File: src/rtl/gpio_irq_controller.sv
// GPIO interrupt front end: sync, optional debounce, edge/level detect, sticky pending.
// Define GPIO_IRQ_DEBOUNCE_EN to build the per-channel debounce filter.
module gpio_irq_controller #(
  parameter int WIDTH           = 32,
  parameter int SYNC_STAGES     = 2,
  parameter int DEBOUNCE_CYCLES = 4
) (
  input  logic             clk,
  input  logic             rst,
  input  logic [WIDTH-1:0] io_in,
  input  logic [WIDTH-1:0] ier,
  input  logic [WIDTH-1:0] rier,
  input  logic [WIDTH-1:0] fier,
  input  logic [WIDTH-1:0] hier,
  input  logic [WIDTH-1:0] lier,
  input  logic [WIDTH-1:0] clr,
  output logic [WIDTH-1:0] io_filtered,
  output logic [WIDTH-1:0] pending,
  output logic             irq
);

  if (WIDTH < 1 || WIDTH > 32 || SYNC_STAGES < 2 ||
      DEBOUNCE_CYCLES < 1) begin : g_param_chk
    $error("gpio_irq_controller: illegal parameters");
  end

  logic [WIDTH-1:0] sync_q [SYNC_STAGES];
  logic [WIDTH-1:0] sync_out;
  logic [WIDTH-1:0] filt;
  logic [WIDTH-1:0] prev;
  logic [WIDTH-1:0] rise;
  logic [WIDTH-1:0] fall;
  logic [WIDTH-1:0] edge_evt;
  logic [WIDTH-1:0] lvl_evt;
  logic [WIDTH-1:0] pend_q;

  always_ff @(posedge clk or posedge rst) begin
    if (rst) begin
      for (int s = 0; s < SYNC_STAGES; s++)
        sync_q[s] <= '0;
    end else begin
      sync_q[0] <= io_in;
      for (int s = 1; s < SYNC_STAGES; s++)
        sync_q[s] <= sync_q[s-1];
    end
  end

  assign sync_out = sync_q[SYNC_STAGES-1];

`ifdef GPIO_IRQ_DEBOUNCE_EN
  localparam int CW = $clog2(DEBOUNCE_CYCLES + 1);
  localparam logic [CW-1:0] CNT_MAX = CW'(DEBOUNCE_CYCLES - 1);

  logic [CW-1:0]    cnt [WIDTH];
  logic [WIDTH-1:0] filt_q;

  always_ff @(posedge clk or posedge rst) begin
    if (rst) begin
      filt_q <= '0;
      for (int i = 0; i < WIDTH; i++)
        cnt[i] <= '0;
    end else begin
      for (int i = 0; i < WIDTH; i++) begin
        if (sync_out[i] != filt_q[i]) begin
          if (cnt[i] == CNT_MAX) begin
            filt_q[i] <= sync_out[i];
            cnt[i]    <= '0;
          end else begin
            cnt[i] <= cnt[i] + CW'(1);
          end
        end else begin
          cnt[i] <= '0;
        end
      end
    end
  end

  assign filt = filt_q;
`else
  assign filt = sync_out;
`endif

  always_ff @(posedge clk or posedge rst) begin
    if (rst) prev <= '0;
    else     prev <= filt;
  end

  assign rise     = filt & ~prev;
  assign fall     = ~filt & prev;
  assign edge_evt = ier & ((rier & rise) | (fier & fall));
  assign lvl_evt  = ier & ((hier & filt) | (lier & ~filt));

  // Edges beat a same-cycle clear; a held level re-arms one cycle after it.
  always_ff @(posedge clk or posedge rst) begin
    if (rst) pend_q <= '0;
    else     pend_q <= edge_evt | ((lvl_evt | pend_q) & ~clr);
  end

  assign io_filtered = filt;
  assign pending     = pend_q;
  assign irq         = |(pend_q & ier);

endmodule

File: config.mk
export PLATFORM = ihp-sg13g2
export DESIGN_NAME = gpio_irq_controller
export DESIGN_NICKNAME = d
export VERILOG_FILES = /design/src/rtl/gpio_irq_controller.sv
export SDC_FILE = /design/constraint.sdc
export NUM_CORES = 1
export LEC_CHECK = 0
export BUFFER_PORTS_ARGS = -buffer_cell sg13g2_buf_4
export CAP_MARGIN = 10
export CORE_MARGIN = 20
export CORE_UTILIZATION = 40
export DETAILED_ROUTE_END_ITERATION = 10
export PLACE_DENSITY = 0.73
export SETUP_SLACK_MARGIN = 0.4
export SYNTH_ARGS = -nofsm -noshare
export SYNTH_HDL_FRONTEND = slang
export SYNTH_SLANG_ARGS = --single-unit
File: constraint.sdc
create_clock -name clk -period 8.5 [get_ports clk]
set_clock_uncertainty 0.15 [all_clocks]
set_input_delay 1.7 -clock clk [delete_from_list [all_inputs] [get_ports clk]]
set_output_delay 1.7 -clock clk [all_outputs]
set_load 0.01 [all_outputs]
== After elaboration in Yosys (flattened, before gate mapping) ==
Index checks and enable logic that the tools add are counted.

* Add/subtract/negate cells: 0
* Multipliers: 0
* Divide/modulo/power cells: 0
* Order comparisons: 0
* Equality and inequality tests: 0
* Shift operators: 0
* Multiplexer cells: 0
* Bitwise logic cells: 17
* Reduce and logical (&&, ||, !) cells: 1

{| class="wikitable"
|+ Operators with widths
! operator !! number
|-
| $and A32 B32 Y32 || 10
|-
| $or A32 B32 Y32 || 4
|-
| $not A32 Y32 || 3
|-
| $reduce_or A32 Y1 || 1
|}

* Register bits: 128
* Bits in latches: 0
* RAM bits: 0
* Memory bits (read-only): 0
* Output and inout port bits: 65
* Word-level logic and storage cells: 22
* Memories kept: 0

== Depth between registers and ports, before layout ==
Gate-level depths: netlist (run 1).

* Depth in word-level cells: 7
* Depth in mapped cells: 4

== Worst setup path after synthesis (run 1) ==
No wires, ideal clock.

* Path kind: input to output
* From: in ier[28]
* To: out irq
* Arrival time: 2.120 ns
* Data required time: 6.650 ns
* Slack: 4.530 ns
* Cell stages on the path: 3
* Buffers on the path: 0
* Cells stage by stage: a22oi_1 -> nand4_1 -> or4_1

* Word-level cells in the longest chain between the ends: 2

{| class="wikitable"
|+ RTL lines
! element !! line !! source
|-
| start: declaration || 11 || <nowiki>input logic [WIDTH-1:0] ier,</nowiki>
|-
| $and A32 B32 Y32 || 101 || <nowiki>assign irq = |(pend_q & ier);</nowiki>
|-
| $reduce_or A32 Y1 || 101 ||
|-
| end: declaration || 19 || <nowiki>output logic irq</nowiki>
|}

Every way passes these cells.

== Worst setup path after layout (run 1) ==
* From: in ier[23]
* To: out irq

Same word-level chain as after synthesis.

==> run_results.csv, run 1 <==
group,metric,value,unit
outcome,status,"complete, but fails checks",
outcome,violations,"max-fanout violations",
timing,rsz0062_at_grt,"false",
final_layout,area.growth.synth_to_final,63.1,%
placed_design,placed_cells,692,
global_routing,grt_usage,0.0896,
clock_network,cts_buffer_depth,3,
synth,synth_area_leaders,"dfrbpq_1, a22oi_1, a221oi_1",
final_layout,final_cells,741,
route,wl_per_cell,32.2,um
clock_network,htreeDepth,5,
route,drt_iter0_markers,255,
route,routed_wl,23800,um
synth,seq_area_frac_synth,0.703,
clock_network,clock_latency,0.36,ns
power_and_ir_drop,p_per_area,122,nW/um2
global_routing,grt_pass1_wl,35200,um
floorplanning,ios,291,
synth,synth_cells,414,
synth,synth_top_area_frac,0.703,
timing,period_share,0.504,
final_layout,antenna_cells,0,
power_and_ir_drop,p_total,1.77,mW
synth,yosys.area.top_type,"dfrbpq_1",
setup_path,worstSetupStartpointType,"input port",
floorplanning,die-height,189,um
min_path,min_from,"sync_q[46]$_DFF_PP0_",
floorplanning,die_area,35800,um2
placed_design,dp_hpwl,20400,um
timing,setup_tns,0,ns
final_layout,fin_util,0.680,
global_routing,grt_pass1_vias,4534,
setup_path,path_class,"input port to primary output",
clock_network,cts_buffers,49,
synth,avgSynthCellArea,21.5,um2
setup_path,arrival,2.43,ns
route,dr.pass1.iters,4,
floorplanning,row_count,38,
floorplanning,taps,0,
synth,synth.ff_latch_count,128,
setup_path,startpoint,"ier[23]",
route,ant_nets,0,
clock_network,clkTransAtPathRegs,0.02,ns
route,drc_errors,0,
timing,slew_viol_final,0,
min_path,hold_class,"flop to flop",
synth,yosys_warnings,1,
route,vias_per_cell,5.63,
clock_network,clkSinkCount,128,
timing,relSlewSlack,0.914,
floorplanning,die_x,189,um
final_layout,drive_gt1_frac,0.457,
global_routing,antenna_found_initial,0,
run,max_cap_viol_count,0,
timing,setup_viol,0,
timing,finalHoldViolCount,0,
placed_design,place.gp.congestion,0.616,
timing,fmax,234,MHz
clock_network,cts_setup_buffers,0,
route,vias,4175,
floorplanning,core,21400,um2
clock_network,cts.hold.buffers_added,0,
clock_network,cts-root-buf,"buf_8",
synth,synth_cell_types,13,
timing,worst_pin_slew,0.215,ns
synth,syn_nets,640,
setup_path,cp.required,6.65,ns
global_routing,grt_max_degree,17,
placed_design,numPortBuffers,290,
power_and_ir_drop,leakage,591,nW
timing,fin_crit,4.28,ns
timing,worst_hold_slack,0.0385,ns
setup_path,r2r_start,"prev[7]$_DFF_PP0_",
synth,synth_area,8920,um2
setup_path,cp-end-kind,"primary output",
global_routing,overflow,0,
power_and_ir_drop,vdd.ir_drop.worst,883,uV
final_layout,finalNetCount,969,
clock_network,cts_tree,"built",
clock_network,post_cts_resized,0,
floorplanning,start_util,0.417,
setup_path,path_max_fanout,2,
final_layout,fillCellCount,916,
timing,drv_fanout,1,
-- cell families (layout without fill, tap and decap cells) --
logic type,Yosys count,count (layout),share of synthesized area
AND/OR/NAND/NOR,38,38,0.0387
buffers and inverters,103,430,0.0694
flip-flops,128,128,0.703
AO/OA/AOI/OAI,145,145,0.188
-- registers in the layout, summed over array words and instances (netlist names) --
signal / cells
pending: 32
prev: 32
sync_q: 32
io_filtered: 32
-- cells in the mapped netlist (all sizes together) --
| master | number |
|---|---|
| a22oi | 47 |
| nand2b | 1 |
| dfrbpq | 128 |
| nand2 | 7 |
| inv | 71 |
| nor2b | 25 |
| a21oi | 34 |
| buf | 32 |
| o21ai | 2 |
| nand4 | 4 |
| a221oi | 31 |
| a21o | 31 |
| or4 | 1 |
-- cells in the final DEF (no fill, tap or decap) --
cell type,count
dfrbpq_1,128
nand4_1,4
a22oi_1,47
nand2_1,7
buf_8,33
inv_1,71
nand2b_1,1
a21o_1,31
a221oi_1,31
o21ai_1,2
a21oi_1,34
buf_4,290
buf_16,16
or4_1,1
buf_1,20
nor2b_1,25
-- final timing paths --
check,endpoint,slack [ns],cells past startpoint
setup / recovery,irq,4.22,5
hold / removal,io_filtered[14]$_DFF_PP0_,0.04,0
setup reg to reg,pending[7]$_DFF_PP0_,7.64,4
hold reg to reg,io_filtered[14]$_DFF_PP0_,0.04,0
max in group asynchronous,sync_q[41]$_DFF_PP0_,5.57,7
min in group asynchronous,io_filtered[30]$_DFF_PP0_,1.49,2
-- power breakdown --
part	switching [mW]	internal [mW]
Sequential	0.0173	0.841
Clock	0.210	0.556
Combinational	0.0486	0.0936
Total	0.276	1.49
-- metal layers --
layer	wire [um]	up-vias	track usage
Metal5	0	-	0
Metal2	12500	1893	0.222
Metal4	594	0	0.00273
Metal3	10700	72	0.143
Metal1	-	2210	-
-- metrics by stage --
step | setup slack (ns) | area (um2)
2_1_floorplan | 4.25 | 8920
3_3_place_gp | 4.20 | 13000
3_5_place_dp | 4.21 | 13000
4_1_cts | 4.22 | 14500
5_1_grt | 4.17 | 14500
6_report | 4.22 | 14500
-- final cells by class --
type                    instances  area, um2  area share
clock buffers                  49       1500       0.103
repair buffers                310       4350       0.299
multi-input cells             183       2030       0.139
flip-flops and latches        128       6270       0.431
inverters                      71        386      0.0266
-- worst max-delay path, cell delays in order --
cell and delay [ns]:
buf_4 0.06, a22oi_1 0.13, nand4_1 0.21, or4_1 0.24
buf_4 0.09
(Power assumes the default switching activity.)
==> inputs of run 2 (changes only) <==
==> constraint.sdc (replaced) <==
create_clock -name clk -period 4.4 [get_ports clk]
set_clock_uncertainty 0.15 [all_clocks]
set_input_delay 0.88 -clock clk [delete_from_list [all_inputs] [get_ports clk]]
set_output_delay 0.88 -clock clk [all_outputs]
set_load 0.01 [all_outputs]
==> run_results.csv, run 2 (synthesized netlist as in run 1, its figures left out) <==
group,metric,value,unit
floorplanning,die-height,189,um
final_layout,area.growth.synth_to_final,63.2,%
final_layout,mostFrequentLayoutCell,"buf_4",
final_layout,fin_util,0.681,
final_layout,fillCellCount,952,
floorplanning,die_x,189,um
clock_network,clkSinkCount,128,
final_layout,register_area,6270,um2
timing,setup_viol,0,
route,dr.pass1.iters,4,
route,wl_per_cell,32.8,um
clock_network,cts_tree,"built",
final_layout,multiInputGateArea,2030,um2
placed_design,dp_hpwl,20700,um
setup_path,rr_worst_depth,4,
global_routing,grt_pass1_wl,35900,um
floorplanning,start_util,0.417,
clock_network,clock_latency,0.36,ns
floorplanning,core,21400,um2
run,max_cap_viol_count,0,
timing,worst_hold_slack,0.0367,ns
clock_network,cts_setup_buffers,0,
setup_path,crit_end,"irq",
timing,period_share,0.592,
route,ant_nets,0,
final_layout,drive_gt1_frac,0.457,
setup_path,cp.required,3.37,ns
timing,fin_crit,2.60,ns
clock_network,post_cts_resized,0,
timing,slew_viol_final,0,
timing,fmax,384,MHz
floorplanning,die_area,35800,um2
placed_design,place.gp.congestion,0.616,
route,vias,4298,
final_layout,finalNetCount,970,
route,drt_iter0_markers,307,
timing,worst_pin_slew,0.228,ns
clock_network,clkTransAtPathRegs,0.02,ns
timing,rsz0062_at_grt,"false",
setup_path,worstSetupStartpointType,"input port",
setup_path,r2r-end,"pending[7]$_DFF_PP0_",
global_routing,grt_max_degree,17,
placed_design,numPortBuffers,290,
outcome,status,"complete, but fails checks",
power_and_ir_drop,p_per_area,235,nW/um2
setup_path,arrival,1.57,ns
floorplanning,ios,291,
setup_path,cp-end-kind,"primary output",
setup_path,path_max_fanout,2,
power_and_ir_drop,vdd.ir_drop.worst,3610,uV
final_layout,antenna_cells,0,
timing,drv_fanout,1,
timing,finalHoldViolCount,0,
route,drc_errors,0,
clock_network,htreeDepth,5,
floorplanning,row_count,38,
global_routing,antenna_found_initial,0,
timing,setup_tns,0,ns
clock_network,cts.hold.buffers_added,0,
final_layout,final_cell_mix,"buf_4, dfrbpq_1, inv_1, a22oi_1, a21oi_1",
clock_network,cts_buffer_depth,3,
global_routing,grt_usage,0.0905,
global_routing,overflow,0,
floorplanning,taps,0,
timing,relSlewSlack,0.909,
setup_path,r2r_start,"prev[7]$_DFF_PP0_",
setup_path,rrSetupSlack,3.55,ns
route,routed_wl,24300,um
min_path,hold_class,"flop to flop",
clock_network,cts_buffers,49,
setup_path,startpoint,"ier[23]",
clock_network,cts-root-buf,"buf_8",
power_and_ir_drop,leakage,582,nW
route,vias_per_cell,5.79,
setup_path,path_class,"input port to primary output",
global_routing,grt_pass1_vias,4553,
outcome,violations,"max-fanout violations",
[run 2: cell count changes in the layout (fill, tap and decap cells not counted)]
cell / delta
buf_1: +1
[run 2: layer usage]
metal,wire length (um),vias up,GRT usage
Metal5,0,-,0
Metal4,676,0,0.000248
Metal3,10700,113,0.141
Metal2,13000,1973,0.231
Metal1,-,2212,-
[run 2: worst min path at each step]
stage	startpoint	endpoint	slack, ns	cells after the start
2_1_floorplan	sync_q[32]$_DFF_PP0_	io_filtered[0]$_DFF_PP0_	0.03	0
3_3_place_gp	sync_q[54]$_DFF_PP0_	io_filtered[22]$_DFF_PP0_	0.03	0
3_5_place_dp	sync_q[32]$_DFF_PP0_	io_filtered[0]$_DFF_PP0_	0.03	0
4_1_cts	sync_q[33]$_DFF_PP0_	io_filtered[1]$_DFF_PP0_	0.03	0
5_1_grt	sync_q[33]$_DFF_PP0_	io_filtered[1]$_DFF_PP0_	0.04	0
6_report	sync_q[33]$_DFF_PP0_	io_filtered[1]$_DFF_PP0_	0.04	0
[run 2: layout make-up]
class | instances | area share
clock buffers | 49 | 0.103
inverters | 71 | 0.0266
multi-input cells | 183 | 0.139
flip-flops and latches | 128 | 0.431
repair buffers | 311 | 0.300
[run 2: worst max-delay path, cell delays in order]
cell     delay [ns]
buf_4          0.06
a22oi_1        0.11
nand4_1        0.19
or4_1          0.24
buf_4          0.09
[run 2: per-stage QoR]
step | cell area, um2 | setup WS, ns | total power [mW] | cells
5_1_grt | 14500 | 1.69 | 3.53 | 742
2_1_floorplan | 8920 | 0.973 | 1.75 | 414
3_5_place_dp | 13000 | 1.76 | 1.95 | 693
3_3_place_gp | 13000 | 1.75 | 1.94 | 693
6_report | 14500 | 1.80 | 3.42 | 742
4_1_cts | 14500 | 1.75 | 3.44 | 742
[run 2: report_power, final]
group / total [mW] / switching, mW / internal [mW]
clock network: 1.49 / 0.411 / 1.07
logic: 0.276 / 0.0950 / 0.181
registers: 1.66 / 0.0344 / 1.63
total: 3.42 / 0.540 / 2.88
==> inputs of run 3 (changes only) <==
==> constraint.sdc (replaced) <==
create_clock -name clk -period 2.55 [get_ports clk]
set_clock_uncertainty 0.15 [all_clocks]
set_input_delay 0.51 -clock clk [delete_from_list [all_inputs] [get_ports clk]]
set_output_delay 0.51 -clock clk [all_outputs]
set_load 0.01 [all_outputs]
==> run_results.csv, run 3 (synthesized netlist as in run 1, its figures left out) <==
group,metric,value,unit
final_layout,area.growth.synth_to_final,63.3,%
route,vias,4162,
global_routing,grt_pass1_vias,4642,
floorplanning,core,21400,um2
timing,setup_viol,0,
floorplanning,die-height,189,um
timing,period_share,0.730,
clock_network,htreeDepth,5,
route,drc_errors,0,
setup_path,path_max_fanout,2,
run,max_cap_viol_count,0,
timing,worst_pin_slew,0.230,ns
clock_network,cts_buffers,49,
floorplanning,row_count,38,
timing,setup_tns,0,ns
timing,fin_crit,1.86,ns
power_and_ir_drop,p_total,5.90,mW
setup_path,crit_buf_inv,2,
setup_path,worstSetupStartpointType,"input port",
min_path,min_from,"sync_q[54]$_DFF_PP0_",
clock_network,cts-root-buf,"buf_8",
global_routing,grt_pass1_wl,35400,um
min_path,whs_endpoint,"io_filtered[22]$_DFF_PP0_",
power_and_ir_drop,power_switching,0.931,mW
setup_path,path_class,"input port to primary output",
route,wl_per_cell,32.3,um
power_and_ir_drop,p_per_area,405,nW/um2
global_routing,grt_usage,0.0889,
global_routing,overflow,0,
outcome,status,"complete, but fails checks",
power_and_ir_drop,p_sw_frac,0.158,
setup_path,cp.required,1.89,ns
route,vias_per_cell,5.60,
placed_design,place.gp.congestion,0.618,
min_path,worstHoldPathCells,0,
floorplanning,taps,0,
setup_path,rr_worst_depth,4,
power_and_ir_drop,p_clk_frac,0.434,
final_layout,finalNetCount,971,
timing,fin_ws,0.688,ns
clock_network,clock_latency,0.35,ns
route,routed_wl,24000,um
setup_path,rrSetupSlack,1.72,ns
timing,drv_fanout,1,
placed_design,place_ws,0.656,ns
power_and_ir_drop,vdd.ir_drop.worst,4870,uV
final_layout,antenna_cells,0,
setup_path,arrival,1.20,ns
timing,rsz0062_at_grt,"false",
timing,slew_viol_final,0,
route,drt_iter0_markers,168,
setup_path,worstPathCellList,"buf_4 > a22oi_1 > nand4_1 > or4_1 > buf_4",
timing,finalHoldViolCount,0,
clock_network,post_cts_resized,0,
setup_path,startpoint,"ier[27]",
power_and_ir_drop,p_int,4.97,mW
timing,relSlewSlack,0.908,
final_layout,final_cell_mix,"buf_4, dfrbpq_1, inv_1, a22oi_1, a21oi_1",
placed_design,placed_cells,694,
min_path,hold_class,"flop to flop",
setup_path,r2r_start,"prev[15]$_DFF_PP0_",
setup_path,r2r-end,"pending[15]$_DFF_PP0_",
floorplanning,die_x,189,um
power_and_ir_drop,seq_power_share,0.485,
setup_path,cp-end-kind,"primary output",
clock_network,cts_buffer_depth,3,
final_layout,final_cells,743,
clock_network,cts.hold.buffers_added,0,
placed_design,numPortBuffers,290,
floorplanning,start_util,0.417,
placed_design,dp_hpwl,20500,um
timing,fmax,537,MHz
power_and_ir_drop,leakage,584,nW
setup_path,cp_top_family,"simple AND/OR/NAND/NOR gates",
route,dr.pass1.iters,6,
outcome,violations,"max-fanout violations",
setup_path,cpMostUsedCell,"buf_4",
route,ant_nets,0,
clock_network,clkTransAtPathRegs,0.02,ns
clock_network,cts_setup_buffers,0,
final_layout,mostFrequentLayoutCell,"buf_4",
power_and_ir_drop,p_comb_frac,0.081,
final_layout,drive_gt1_frac,0.459,
floorplanning,die_area,35800,um2
setup_path,max_stage_delay,0.24,ns
clock_network,clkSinkCount,128,
setup_path,cpMaxStageDelayCell,"or4_1",
floorplanning,ios,291,
global_routing,antenna_found_initial,0,
clock_network,cts_tree,"built",
global_routing,grt_max_degree,17,
==> run 3: changes by cell type in the layout (fill, tap and decap cells not counted) <==
| cell | before | now |
|---|---|---|
| buf_2 | 0 | 1 |
| inv_2 | 0 | 1 |
| inv_1 | 71 | 70 |
==> run 3: how the worst max path moves through the flow <==
stage	end	slack, ns	cells after the start
5_1_grt	irq	0.60	4
3_5_place_dp	irq	0.66	5
6_report	irq	0.69	5
3_3_place_gp	irq	0.64	5
4_1_cts	irq	0.65	5
2_1_floorplan	io_filtered[0]$_DFF_PP0_	0.56	1
==> run 3: final cells by class <==
cell class | instances | area [um2]
fillers | 949 | 6810
flip-flops and latches | 128 | 6270
repair buffers | 312 | 4370
multi-input cells | 183 | 2030
clock buffers | 49 | 1500
inverters | 71 | 388
==> run 3: per-stage QoR <==
stage           util  hold slack (ns)  cell area (um2)
5_1_grt        0.681           0.0347            14600
2_1_floorplan      -           0.0336             8920
3_5_place_dp   0.611           0.0342            13100
3_3_place_gp   0.611           0.0338            13100
6_report       0.681           0.0373            14600
4_1_cts        0.681           0.0330            14600
==> run 3: metal layers <==
metal	up-vias	global-route usage	routed length, um	part of all wire
Metal5	-	0	0	0
Metal3	64	0.145	10900	0.45
Metal4	0	0.00211	447	0.019
Metal1	2205	-	-	-
Metal2	1893	0.216	12600	0.53
==> run 3: power groups by stage <==
stage                     logic [mW]  clock network [mW]  registers, mW
after global placement         0.468                   0           2.87
after floorplan                0.140                   0           2.87
after detailed placement       0.479                   0           2.88
final                          0.476                2.56           2.86
after global routing           0.512                2.70           2.87
after CTS                      0.480                2.60           2.86
